## src/rtl/reg_scoreboard_pkg.sv

```systemverilog
// Shared hazard definitions for the issue scoreboard and EX-stage forwarding.
// Register address width, file size and forwarding source encodings.
package reg_scoreboard_pkg;

    localparam int REG_ADDR_W = 5;
    localparam int NREGS      = 32;

    typedef logic [REG_ADDR_W-1:0] reg_addr_t;

    typedef enum logic [1:0] {
        FWD_NONE   = 2'd0,
        FWD_EX_MEM = 2'd1,
        FWD_MEM_WB = 2'd2,
        FWD_WB     = 2'd3
    } fwd_sel_e;

    function automatic logic is_x0(input reg_addr_t a);
        return a == '0;
    endfunction

endpackage

```

## src/rtl/reg_scoreboard_addr_decoder.sv

```systemverilog
// Register address to one-hot mask decoder; all-zero mask when disabled.
// Used for both the set and the clear side of the busy vector.
module addr_decoder #(
    parameter int N  = 32,
    parameter int AW = 5
) (
    input  logic          en_i,
    input  logic [AW-1:0] addr_i,
    output logic [N-1:0]  mask_o
);

    always_comb begin
        mask_o = '0;
        if (en_i) begin
            mask_o[addr_i] = 1'b1;
        end
    end

endmodule

```

## src/rtl/reg_scoreboard.sv

```systemverilog
// Producer-side scoreboard: tracks destinations of long-latency ops in flight
// and stalls ID on RAW/WAW against them or when too many are outstanding.
module reg_scoreboard
    import reg_scoreboard_pkg::*;
#(
    parameter int  NREGS       = reg_scoreboard_pkg::NREGS,
    parameter int  MAX_PENDING = 4,
    localparam int CNT_W       = $clog2(MAX_PENDING + 1)
) (
    input  logic             clk,
    input  logic             rst,
    input  logic             id_valid,
    input  reg_addr_t        id_rs1_addr,
    input  logic             id_rs1_used,
    input  reg_addr_t        id_rs2_addr,
    input  logic             id_rs2_used,
    input  reg_addr_t        id_rd_addr,
    input  logic             id_rd_we,
    input  logic             id_long_op,
    input  logic             ex_ready,
    input  logic             flush,
    input  logic             wb_valid,
    input  reg_addr_t        wb_rd_addr,
    output logic             stall_id,
    output logic             id_issue,
    output logic [NREGS-1:0] busy,
    output logic [CNT_W-1:0] pending_count,
    output logic             err
);

    logic [NREGS-1:0] busy_q;
    logic [NREGS-1:0] busy_d;
    logic [CNT_W-1:0] cnt_q;
    logic [CNT_W-1:0] cnt_d;
    logic             err_q;
    logic             err_d;

    logic             clr;
    logic             set;
    logic             wb_bad;
    logic [NREGS-1:0] clr_mask;
    logic [NREGS-1:0] set_mask;
    logic [NREGS-1:0] busy_eff;
    logic [CNT_W:0]   cnt_eff;
    logic             raw;
    logic             waw;
    logic             full;
    logic             rd_tracked;

    // Only a writeback to a register we actually track may release it.
    assign clr    = wb_valid && !is_x0(wb_rd_addr) && busy_q[wb_rd_addr];
    assign wb_bad = wb_valid && (is_x0(wb_rd_addr) || !busy_q[wb_rd_addr]);

    addr_decoder #(
        .N  (NREGS),
        .AW (REG_ADDR_W)
    ) u_clr_dec (
        .en_i   (clr),
        .addr_i (wb_rd_addr),
        .mask_o (clr_mask)
    );

    assign busy_eff   = busy_q & ~clr_mask;
    assign cnt_eff    = {1'b0, cnt_q} - {{CNT_W{1'b0}}, clr};
    assign rd_tracked = id_rd_we && !is_x0(id_rd_addr);

    always_comb begin
        raw  = 1'b0;
        waw  = 1'b0;
        full = 1'b0;
        if (id_valid) begin
            raw  = (id_rs1_used && busy_eff[id_rs1_addr])
                || (id_rs2_used && busy_eff[id_rs2_addr]);
            waw  = rd_tracked && busy_eff[id_rd_addr];
            full = id_long_op && rd_tracked
                && (cnt_eff == (CNT_W + 1)'(MAX_PENDING));
        end
    end

    assign stall_id = raw || waw || full;
    assign id_issue = id_valid && !stall_id && !flush && ex_ready;
    assign set      = id_issue && id_long_op && rd_tracked;

    addr_decoder #(
        .N  (NREGS),
        .AW (REG_ADDR_W)
    ) u_set_dec (
        .en_i   (set),
        .addr_i (id_rd_addr),
        .mask_o (set_mask)
    );

    // Set is applied after clear so a same-cycle reissue keeps the entry.
    always_comb begin
        busy_d    = (busy_q & ~clr_mask) | set_mask;
        busy_d[0] = 1'b0;
        cnt_d     = cnt_q + CNT_W'(set) - CNT_W'(clr);
        err_d     = err_q | wb_bad;
    end

    always_ff @(posedge clk) begin
        if (rst) begin
            busy_q <= '0;
            cnt_q  <= '0;
            err_q  <= 1'b0;
        end else begin
            busy_q <= busy_d;
            cnt_q  <= cnt_d;
            err_q  <= err_d;
        end
    end

    assign busy          = busy_q;
    assign pending_count = cnt_q;
    assign err           = err_q;

endmodule

```

## config.mk

```make
export PLATFORM = asap7
export DESIGN_NAME = reg_scoreboard
export DESIGN_NICKNAME = d
export VERILOG_FILES = /design/src/rtl/reg_scoreboard_pkg.sv /design/src/rtl/reg_scoreboard_addr_decoder.sv /design/src/rtl/reg_scoreboard.sv
export SDC_FILE = /design/constraint.sdc
export NUM_CORES = 1
export LEC_CHECK = 0
export BUFFER_PORTS_ARGS = -buffer_cell BUFx4_ASAP7_75t_R
export CORE_ASPECT_RATIO = 0.75
export CORE_MARGIN = 1.2
export CORE_UTILIZATION = 53
export CORNER = BC
export DETAILED_ROUTE_END_ITERATION = 10
export HOLD_SLACK_MARGIN = 2.0
export PLACE_DENSITY = 0.86
export RECOVER_POWER = 50
export SLEW_MARGIN = 10
export SYNTH_ARGS = -nofsm -noshare
export SYNTH_HDL_FRONTEND = slang
export SYNTH_SLANG_ARGS = --single-unit
export TNS_END_PERCENT = 30
```

## constraint.sdc

```tcl
# times in ps, capacitances in fF
create_clock -name clk -period 510 [get_ports clk]
set_input_delay 102 -clock clk [delete_from_list [all_inputs] [get_ports clk]]
set_output_delay 102 -clock clk [all_outputs]
set_load 3 [all_outputs]
```

==> results of run 1 <==
==> path summary, 6_finish.rpt <==
| check | start | end | cells past startpoint |
|---|---|---|---|
| worst max-delay path | wb_rd_addr[4] | id_issue | 15 |
| worst min-delay path | err$_SDFF_PP0_ | err$_SDFF_PP0_ | 2 |
| worst max register to register | busy[13]$_SDFF_PP0_ | pending_count[2]$_SDFF_PP0_ | 18 |
| worst min register to register | err$_SDFF_PP0_ | err$_SDFF_PP0_ | 2 |
==> power groups by stage <==
stage	sequential [mW]	clock, mW	combinational, mW
2_1_floorplan	0.109	0	0.0511
3_3_place_gp	0.109	0	0.0677
3_5_place_dp	0.109	0	0.0686
4_1_cts	0.105	0.0979	0.0708
5_1_grt	0.105	0.101	0.0772
6_report	0.105	0.0990	0.0753
==> sequential cells by signal (all words and copies together), names as in the netlist <==
register       count
busy              31
err                1
pending_count      3
==> area by class of cell <==
type,instances,area share
inverters,65,0.0404
clock buffers,8,0.0164
well taps,64,0.0260
flip-flops and latches,35,0.142
multi-input cells,359,0.567
tie cells,1,0.000609
repair buffers,144,0.208
==> stage by stage <==
step	TNS, ps	setup WS (ps)	cells	utilization	power, mW
3_5_place_dp	-69.0	-26.1	647	0.655	0.178
3_3_place_gp	-45.4	-19.1	647	0.655	0.177
6_report	0	1.92	676	0.697	0.280
5_1_grt	-2.77	-1.82	676	0.697	0.283
4_1_cts	0	0.163	665	0.682	0.274
2_1_floorplan	0	0.367	500	-	0.160
==> what timing repair did <==
item / 4_1_cts / 5_1_grt
gates cloned: 2 / 0
pin swaps: 14 / 16
endpoints found under the setup margin: 2 / 2
setup buffers: 8 / 11
resized for setup: 18 / 12
==> cells in the mapped netlist (all sizes together), types with 3 or more instances <==
master / number / area share
AND2: 21 / 0.032
AND3: 35 / 0.053
AND4: 11 / 0.020
AND5: 3 / 0.0092
AO21: 56 / 0.086
AO211: 4 / 0.016
AO22: 4 / 0.0094
AO221: 9 / 0.023
AO32: 18 / 0.037
AOI21: 20 / 0.041
AOI211: 16 / 0.049
AOI22: 4 / 0.010
AOI221: 7 / 0.025
BUF: 41 / 0.066
DFFHQN: 35 / 0.18
INV: 65 / 0.050
NAND2: 30 / 0.046
NOR2: 29 / 0.044
OA21: 12 / 0.021
OA211: 9 / 0.018
OA22: 4 / 0.010
OA31: 6 / 0.023
OAI21: 7 / 0.014
OAI22: 8 / 0.020
OR2: 7 / 0.011
OR3: 15 / 0.023
OR4: 3 / 0.0056
OR5: 6 / 0.012
XNOR2: 3 / 0.0087
==> cells by family (layout without fill, tap and decap cells) <==
group / Yosys count / in the layout / share of synthesized area
DFF: 35 / 35 / 0.178
xor gates and xnor gates: 3 / 3 / 0.00866
other: 1 / 1 / 0.000764
buffers and inverters: 106 / 217 / 0.116
AOI/OAI and AO/OA: 192 / 193 / 0.431
adders and majority gates: 1 / 1 / 0.00357
and+or+nand+nor: 162 / 162 / 0.262
==> worst max-delay path: stages <==
cell and delay [ps]:
BUFx6f 12, AND3x1 14, OA211x2 29, AO21x1 16, OR5x2 46, OA31x2 28, BUFx6f 18, BUFx6f 14
AND2x2 13, OA33x2 27, AO21x1 16, AND4x1 15, AO21x1 22, AND3x1 15, BUFx4f 14
==> layer usage <==
metal | part of all wire | wire length [um] | GRT usage | up-vias
M6 | 0.0028 | 5 | 0 | 0
M7 | 0 | 0 | 0 | -
M5 | 0.034 | 62 | 0.0293 | 4
M2 | 0.31 | 561 | 0.298 | 2972
M1 | - | - | - | 2053
M3 | 0.47 | 839 | 0.251 | 699
M4 | 0.18 | 332 | 0.0479 | 86
==> results.md, run 1 <==
* Most frequent cells in the layout: BUFx4, BUFx3, INVx1, AO21x1, DFFHQNx1
* Share of layout cells above drive strength 1 at 0.395
* Clock share of power at 0.354
* Layout filler cell count at 510
* Synth Area per Inst at 0.115 um^2
* Via density at 8.60
* Commonest register cell after synthesis: DFFHQNx1
* Pwr/cell area at approximately 4000 nW/um^2
* Tot GR Track Use at 0.129
* CTS Buffer Depth at 2
* Iter 0 DRT Violations at between 150 and 200
* Crit path DAT at between 400 and 500 ps
* Req. time, crit path at roughly 410 ps
* IO buf count at 66
* Design area at slightly above 70 um^2
* Row Count at 32
* Via count at 5814
* Ys async rst share at 0
* Die height at 11.4 um
* Sequential share of power at 0.376
* Mapped Nets at 531
* Multi-input logic area at 40.7 um^2
* Routed len/inst at 2.67 um
* DRC viols at 0
* Switching share of power at 0.301
* Final Setup Violations at 0
* Ant diodes at 0
* Lkg Pwr at 50.3 nW
* Clock Tree Root: BUFx4
* Post-DP Area at 67.5 um^2
* Gr ovfl total at 0
* DRT Pass-1 Iters at 4
* Max-slew violations at 0
* Detail Route Antenna Nets at 0
* Register area at 10.2 um^2
* CTS tree: done
* Final critical-path required period at 508 ps
* Synth cell types at 50
* Tightest Hold Check Type: reg -> reg
* Status: completed
* Number of synthesized register bits at 35
* Logic pwr share at 0.269
* Vias in the first global route at 5040
* Drt total wl at 1800 um
* Hold_buf cts at 0
* Clk slew on worst S/H paths at 18 ps
* Critical path peak fanout at 7
* RePlAce Congestion at 0.655
* Final Hold Vio Count at 0
* Area growth syn-to-layout at 25.5%
* Yosys warning count at 1
* Die Area at 164 um^2
* # Max-Cap Violations at 0
* Maximum VDD drop at 1570 uV
* Clock Latency Late Sink at 43 ps
* Max_slew headroom at 0.610
* R2r setup slk at 61 ps
* CORE AREA at 103 um^2
* CP endpoint kind: output port
* H-tree depth at 2
* Io pins at 68
* Sink Count at 35
* Final worst-path cycle share at 0.996
* Initial core utilization at 0.555
* Die Span X at 14.4 um
* Worst setup path class: in -> out
* FMAX at 1.97 GHz
* Post-DP HPWL at about 1400 um
* Internal power at about 200 uW
* Worst slew pin tran at 125 ps
* Setup Skew at 2.72 ps
* First-pass GRT wire length at 2710 um
* Clock buffer count from CTS at 5
* Worst Hold Margin at 48.3 ps
* Sequential element share of the synthesized area at 0.178
* Mapped cell area at around 57 um^2
* Crit start category: primary input
* Net Switching at around 84 uW
* Post-layout nets at 642
* Synth Instances at 500
* Pin count of the biggest net entering global routing at 25
(Power assumes the default switching activity.)
==> run 2: changes to the inputs <==
Settings changed: ABC_AREA set to 1, CORE_UTILIZATION 53 to 55, PLACE_DENSITY 0.86 to 0.87.
==> run 2 against run 1 <==
Sequential share of layout area decreased by 2.8 points. First-iteration DRC count is the same. Critical path depth increased by 4. Routed wire length rose by 14%. Via count is 19% higher. Clock power decreased by 22%. Critical path type unchanged. Highest routed layer unchanged.
==> results.md, run 2 <==
* Req. time, crit path at 408 ps (about the same)
* Mapped Nets at 782 (was 531)
* Clk slew on worst S/H paths at 18 ps (about the same)
* Die Area at 200 um^2 (was 164 um^2)
* Clock Latency Late Sink at 43 ps (about the same)
* Clock buffer count from CTS at 5 (unchanged)
* WL M2 at 677 um (was 561 um)
* Pin count of the biggest net entering global routing at 33 (was 25)
* Post-DP HPWL at 1680 um (was 1380 um)
* Max reg flops at 31 (unchanged)
* Buffers plus inverters on the worst setup path at 6 (was 4)
* Drt total wl at 2050 um (was 1800 um)
* Lkg Pwr at 57.7 nW (was 50.3 nW)
* Critical path peak fanout at 6 (was 7)
* Die Span X at 15.9 um (was 14.4 um)
* Status: completed (unchanged)
* FMAX at 1.99 GHz (was 1.97 GHz)
* Yosys top cell by area: AOI21x1 (was DFFHQNx1)
* Pre-CTS WS at 5.58 ps (was -26.1 ps)
* Row Count at 37 (was 32)
* Ant diodes at 0 (unchanged)
* RePlAce Congestion at 0.679 (was 0.655)
* Worst setup path class: in -> out (unchanged)
* Yosys top cell area share at 0.180 (was 0.178)
* First-pass GRT wire length at 3090 um (was 2710 um)
* Crit-path cells: BUFx4 > AND3x1 > OAI21x1 > NAND2x1 > NOR2x1 > AOI21x1 > BUFx6f > AOI21x1 > INVx1 > OA21x2 > OAI21x1 > INVx1 > NOR2x1 > INVx1 > NAND2x1 > NAND2x1 > NAND2x1 > OA21x2 > BUFx4 (was BUFx6f > AND3x1 > OA211x2 > AO21x1 > OR5x2 > OA31x2 > BUFx6f > BUFx6f > AND2x2 > OA33x2 > AO21x1 > AND4x1 > AO21x1 > AND3x1 > BUFx4f)
* Most frequent cells in the layout: INVx1, AOI21x1, NOR2x1, NAND2x1, OAI21x1 (was BUFx4, BUFx3, INVx1, AO21x1, DFFHQNx1)
* Final worst-path cycle share at 0.987 (was 0.996)
* Vias in the first global route at 6009 (was 5040)
* Sequential element share of the synthesized area at 0.135 (was 0.178)
* Setup Skew at 3.48 ps (was 2.72 ps)
* Routed len/inst at 2.22 um (was 2.67 um)
* Post-layout nets at 881 (was 642)
* Synth area leaders: AOI21x1, DFFHQNx1, OAI21x1, NOR2x1, NAND2x1 (was DFFHQNx1, AO21x1, AND3x1, AOI211x1, INVx1)
* Share of layout cells above drive strength 1 at 0.221 (was 0.395)
* Final Setup Violations at 0 (unchanged)
* Commonest register cell after synthesis: DFFHQNx1 (unchanged)
* DRC viols at 0 (unchanged)
* CORE AREA at 135 um^2 (was 103 um^2)
* Layout Utilization at 0.662 (was 0.697)
* Clock Tree Root: BUFx4 (unchanged)
* # Max-Cap Violations at 0 (unchanged)
* Max_slew headroom at 0.664 (was 0.610)
* CP endpoint kind: output port (unchanged)
* Hold_buf cts at 0 (unchanged)
* Pwr/cell area at 3120 nW/um^2 (was 3890 nW/um^2)
* CP most frequent cell: NAND2x1
* Die height at 12.6 um (was 11.4 um)
* Via density at 7.49 (was 8.60)
* Design area at 89.2 um^2 (was 71.8 um^2)
* CTS tree: done (unchanged)
* Routed wl M3 at 923 um (was 839 um)
* Worst Hold Margin at 46.0 ps (was 48.3 ps)
* Ys async rst share at 0 (unchanged)
* Crit start category: primary input (unchanged)
* Synth cell types at 31 (was 50)
* Post-DP Area at 85.7 um^2 (was 67.5 um^2)
* Commonest non-fill, non-tap cell in the layout: INVx1
* # placed instances at 903 (was 647)
* Synth Instances at 751 (was 500)
* Most common cell in the netlist: INVx1 (unchanged)
* CTS Buffer Depth at 2 (unchanged)
* Setup ws final at 6.62 ps (was 1.92 ps)
* IO buf count at 66 (unchanged)
* Area growth syn-to-layout at 17.9% (was 25.5%)
* Final Hold Vio Count at 0 (unchanged)
* M4 wire len at 392 um (was 332 um)
* Final cell count without fillers at 925 (was 676)
* DRT Pass-1 Iters at 6 (was 4)
* H-tree depth at 2 (unchanged)
* Via count at 6930 (was 5814)
* Sink Count at 35 (unchanged)
* Worst slew pin tran at 108 ps (was 125 ps)
* Gr ovfl total at 0 (unchanged)
* Maximum VDD drop at 1240 uV (was 1570 uV)
* Io pins at 68 (unchanged)
* Detail Route Antenna Nets at 0 (unchanged)
* Max-slew violations at 0 (unchanged)
* Number of synthesized register bits at 35 (unchanged)
* Iter 0 DRT Violations at 181 (unchanged)
* Most frequent cells after synthesis: INVx1, AOI21x1, NOR2x1 (was INVx1, AO21x1, AND3x1, DFFHQNx1, NAND2x1)
* Initial core utilization at 0.561 (was 0.555)
* Mapped cell area at 75.7 um^2 (was 57.3 um^2)
* Yosys warning count at 1 (unchanged)
* CP delay by family, top: simple AND/OR/NAND/NOR gates (was compound AO/OA/AOI/OAI gates)
* CP peak stage delay at 33 ps (was 46 ps)
* Final critical-path required period at 503 ps (was 508 ps)
* CP max stage cell: AND3x1 (was OR5x2)
* Tightest Hold Check Type: reg -> reg (unchanged)
* Tot GR Track Use at 0.121 (was 0.129)
* Synth Area per Inst at 0.101 um^2 (was 0.115 um^2)
* Crit path DAT at 401 ps (was 406 ps)
## run 2: where the power goes
part | switching (mW) | internal, mW | leakage [nW]
sequential | 0.000256 | 0.104 | 5.77
combinational | 0.0628 | 0.0343 | 51.3
clock | 0.0360 | 0.0416 | 0.696
## run 2: cell type report
cell class              count  area, um^2
multi-input cells         533        55.9
fillers                   711        45.7
repair buffers            129        13.6
flip-flops and latches     35        10.2
inverters                 145        6.49
well taps                  74        2.16
clock buffers               8       0.889
tie cells                   1      0.0437
## run 2: metal layers
layer,GRT usage,vias to the layer above,part of all wire
M1,-,2624,-
M2,0.297,3518,0.33
M3,0.226,693,0.45
M4,0.0509,79,0.19
M5,0.0151,16,0.021
M6,0,0,0.0054
M7,0,-,0
## run 2: worst paths after layout
kind,start,slack [ps],depth (start not counted),endpoint
min reg2reg,pending_count[0]$_SDFF_PP0_,46,2,pending_count[0]$_SDFF_PP0_
max,wb_rd_addr[2],7,19,stall_id
max reg2reg,busy[4]$_SDFF_PP0_,96,22,pending_count[1]$_SDFF_PP0_
min,pending_count[0]$_SDFF_PP0_,46,2,pending_count[0]$_SDFF_PP0_
## run 2: timing repair
action,CTS,global route
setup buffers,0,10
endpoints found under the setup margin,0,2
gates resized for setup,0,33
## run 2: cell families after synthesis
| family | count (synthesis) | synth area share |
|---|---|---|
| adder cells (fa/ha/maj) | 1 | 0.00270 |
| buffers and inverters | 182 | 0.132 |
| AND/OR/NAND/NOR | 293 | 0.358 |
| flip-flops | 35 | 0.135 |
| XOR/XNOR | 3 | 0.00636 |
| AO/OA/AOI/OAI | 236 | 0.366 |
| other | 1 | 0.000578 |
## run 2: tightest hold or removal path: stages, from the launching register on
cell and delay (ps):
DFFHQNx1 43, OAI21x1 8, AOI21x1 7
## run 2: metrics by stage
stage               setup TNS [ps]  power (mW)
finish                           0       0.279
global route                 -2.26       0.284
CTS                              0       0.272
detailed placement               0       0.199
global placement                 0       0.198
floorplan                        0       0.179
==> run 3: changes to the inputs <==
Settings changed: CORE_UTILIZATION 55 to 60, PLACE_DENSITY 0.87 to 0.83.
Clock period 510 ps to 650 ps, I/O delays scaled along.
==> run 3 against run 2 <==
Critical path type unchanged. Final area down 7.0%. Critical endpoint is now id_issue. Clock power is 5.2% higher. Sequential share of layout area increased by 0.86 points. Routed wire length grew 0.29%. Clock skew shrank 1.1 ps. Register-to-register slack better by 130 ps.
==> results.md, run 3 (synthesized netlist as in run 2, its figures left out) <==
* Status: completed (unchanged)
* # Max-Cap Violations at 0 (unchanged)
* Worst-case reg-to-reg path depth at 24 (was 22)
* DRC viols at 0 (unchanged)
* Die height at 12.1 um (was 12.6 um)
* Critical R2R Launch: busy[25]$_SDFF_PP0_ (was busy[4]$_SDFF_PP0_)
* Critical Path Start: wb_rd_addr[2] (unchanged)
* Worst setup path class: in -> out (unchanged)
* # placed instances at 858 (was 903)
* Commonest non-fill, non-tap cell in the layout: INVx1 (unchanged)
* RSZ-0062 raised after global routing: false
* Register area at 10.2 um^2 (unchanged)
* Hold_buf cts at 0 (unchanged)
* Design area at 82.9 um^2 (was 89.2 um^2)
* Critical Path Stages at 20 (was 19)
* Final Setup Violations at 0 (unchanged)
* Crit-path cells: BUFx4 > INVx1 > AND3x1 > OAI21x1 > NAND2x1 > NOR2x1 > AOI21x1 > BUFx6f > AOI21x1 > INVx1 > OA21x2 > OAI21x1 > INVx1 > NOR2x1 > INVx1 > NAND2x1 > NAND2x1 > NAND2x1 > NOR3x2 > BUFx4 (was BUFx4 > AND3x1 > OAI21x1 > NAND2x1 > NOR2x1 > AOI21x1 > BUFx6f > AOI21x1 > INVx1 > OA21x2 > OAI21x1 > INVx1 > NOR2x1 > INVx1 > NAND2x1 > NAND2x1 > NAND2x1 > OA21x2 > BUFx4)
* Req. time, crit path at 520 ps (was 408 ps)
* Critical path peak fanout at 31 (was 6)
* Pin count of the biggest net entering global routing at 33 (unchanged)
* CTS Buffer Depth at 2 (unchanged)
* RePlAce Congestion at 0.622 (was 0.679)
* Min-Delay Path Depth at 2 (unchanged)
* Row Count at 35 (was 37)
* Tot GR Track Use at 0.134 (was 0.121)
* HP Start: err$_SDFF_PP0_ (was pending_count[0]$_SDFF_PP0_)
* CP peak stage delay at 45 ps (was 33 ps)
* Layout Utilization at 0.680 (was 0.662)
* Final cell count without fillers at 866 (was 925)
* CORE AREA at 122 um^2 (was 135 um^2)
* Maximum VDD drop at 1560 uV (was 1240 uV)
* Setup Skew at 2.39 ps (was 3.48 ps)
* Die Span X at 15.4 um (was 15.9 um)
* Sink Count at 35 (unchanged)
* Layout filler cell count at 637 (was 711)
* Lkg Pwr at 51.2 nW (was 57.7 nW)
* Clk slew on worst S/H paths at 17 ps (was 18 ps)
* Worst slew pin tran at 118 ps (was 108 ps)
* CP endpoint kind: output port (unchanged)
* Detail Route Antenna Nets at 0 (unchanged)
* Io pins at 68 (unchanged)
* Setup TNS at 0 ps (unchanged)
* IO buf count at 66 (unchanged)
* Crit path DAT at 494 ps (was 401 ps)
* Via density at 7.86 (was 7.49)
* Share of layout cells above drive strength 1 at 0.152 (was 0.221)
* Vias in the first global route at 6201 (was 6009)
* Final worst-path cycle share at 0.960
* Setup bufs post-CTS at 0 (unchanged)
* Most frequent cells in the layout: INVx1, AOI21x1, NOR2x1, NAND2x1, OAI21x1 (unchanged)
* CTS tree: done (unchanged)
* Gr ovfl total at 0 (unchanged)
* Total Power at 232 uW (was 279 uW)
* Buffers plus inverters on the worst setup path at 7 (was 6)
* Max-slew violations at 0 (unchanged)
* Via count at 6806 (was 6930)
* FF-to-FF End: pending_count[2]$_SDFF_PP0_ (was pending_count[1]$_SDFF_PP0_)
* Ant diodes at 0 (unchanged)
* CTS resizes at 0 (unchanged)
* CP max stage cell: INVx1 (was AND3x1)
* Post-DP HPWL at 1700 um (was 1680 um)
* H-tree depth at 2 (unchanged)
* Clock Tree Root: BUFx4 (unchanged)
* Hold EP: err$_SDFF_PP0_ (was pending_count[0]$_SDFF_PP0_)
* Max reg flops at 31 (unchanged)
* Final Hold Vio Count at 0 (unchanged)
* Final critical-path required period at about 620 ps
* Crit start category: primary input (unchanged)
* R2r setup slk at 226 ps (was 96 ps)
* Clock buffer count from CTS at 5 (unchanged)
* Die Area at 186 um^2 (was 200 um^2)
* Max_slew headroom at 0.631 (was 0.664)
* Clock Latency Late Sink at 43 ps (about the same)
* DRT Pass-1 Iters at 4 (was 6)
* Area growth syn-to-layout at 9.61% (was 17.9%)
* CP delay by family, top: buffers and inverters (was simple AND/OR/NAND/NOR gates)
* FMAX at 1.60 GHz
* Pwr/cell area at 2800 nW/um^2 (was 3120 nW/um^2)
* Tightest Hold Check Type: reg -> reg (unchanged)
* First-pass GRT wire length at 3210 um (was 3090 um)
* Drt total wl at 2060 um (was 2050 um)
* Initial core utilization at 0.620 (was 0.561)
* Multi-input logic area at 55.4 um^2 (was 55.9 um^2)
* Post-DP Area at 81.7 um^2 (was 85.7 um^2)
* Routed len/inst at 2.37 um (was 2.22 um)
* Post-layout nets at 826 (was 881)
* Iter 0 DRT Violations at 126 (was 181)
run 3: routing by layer:
layer | up-vias | global-route usage | wire length [um]
M1 | 2513 | - | -
M2 | 3547 | 0.307 | 660
M3 | 668 | 0.276 | 1010
M4 | 78 | 0.0459 | 341
M5 | 0 | 0.0209 | 47
M6 | 0 | 0 | 0
M7 | - | 0 | 0
run 3: tightest hold or removal path, delay by kind of cell (launching register included):
kind	cells	cell delay (ps)
flops	1	36
buf+inv	1	7
compound gates	1	16
run 3: power by group:
part	internal, mW	total [mW]	switching [mW]
clock	0.0511	0.0816	0.0305
combinational	0.0206	0.0693	0.0486
sequential	0.0811	0.0813	0.000196
run 3: cell type report:
cell class | count | share of cell area
clock buffer | 8 | 0.0151
tap | 70 | 0.0246
timing repair buffer | 74 | 0.0918
inverter | 145 | 0.0770
multi-input combinational | 533 | 0.668
sequential | 35 | 0.123
tie | 1 | 0.000527
run 3: how the worst max path moves through the flow:
stage	end	slack, ps
2_1_floorplan	stall_id	112
3_3_place_gp	id_issue	45
6_report	id_issue	26
4_1_cts	id_issue	36
3_5_place_dp	id_issue	38
5_1_grt	id_issue	18
run 3: metrics by stage:
stage               hold WS [ps]  setup slack, ps
floorplan                   44.2              112
global placement            45.5             44.9
detailed placement          46.3             37.7
CTS                         46.6             36.1
global route                47.9             17.9
finish                      46.1             26.2
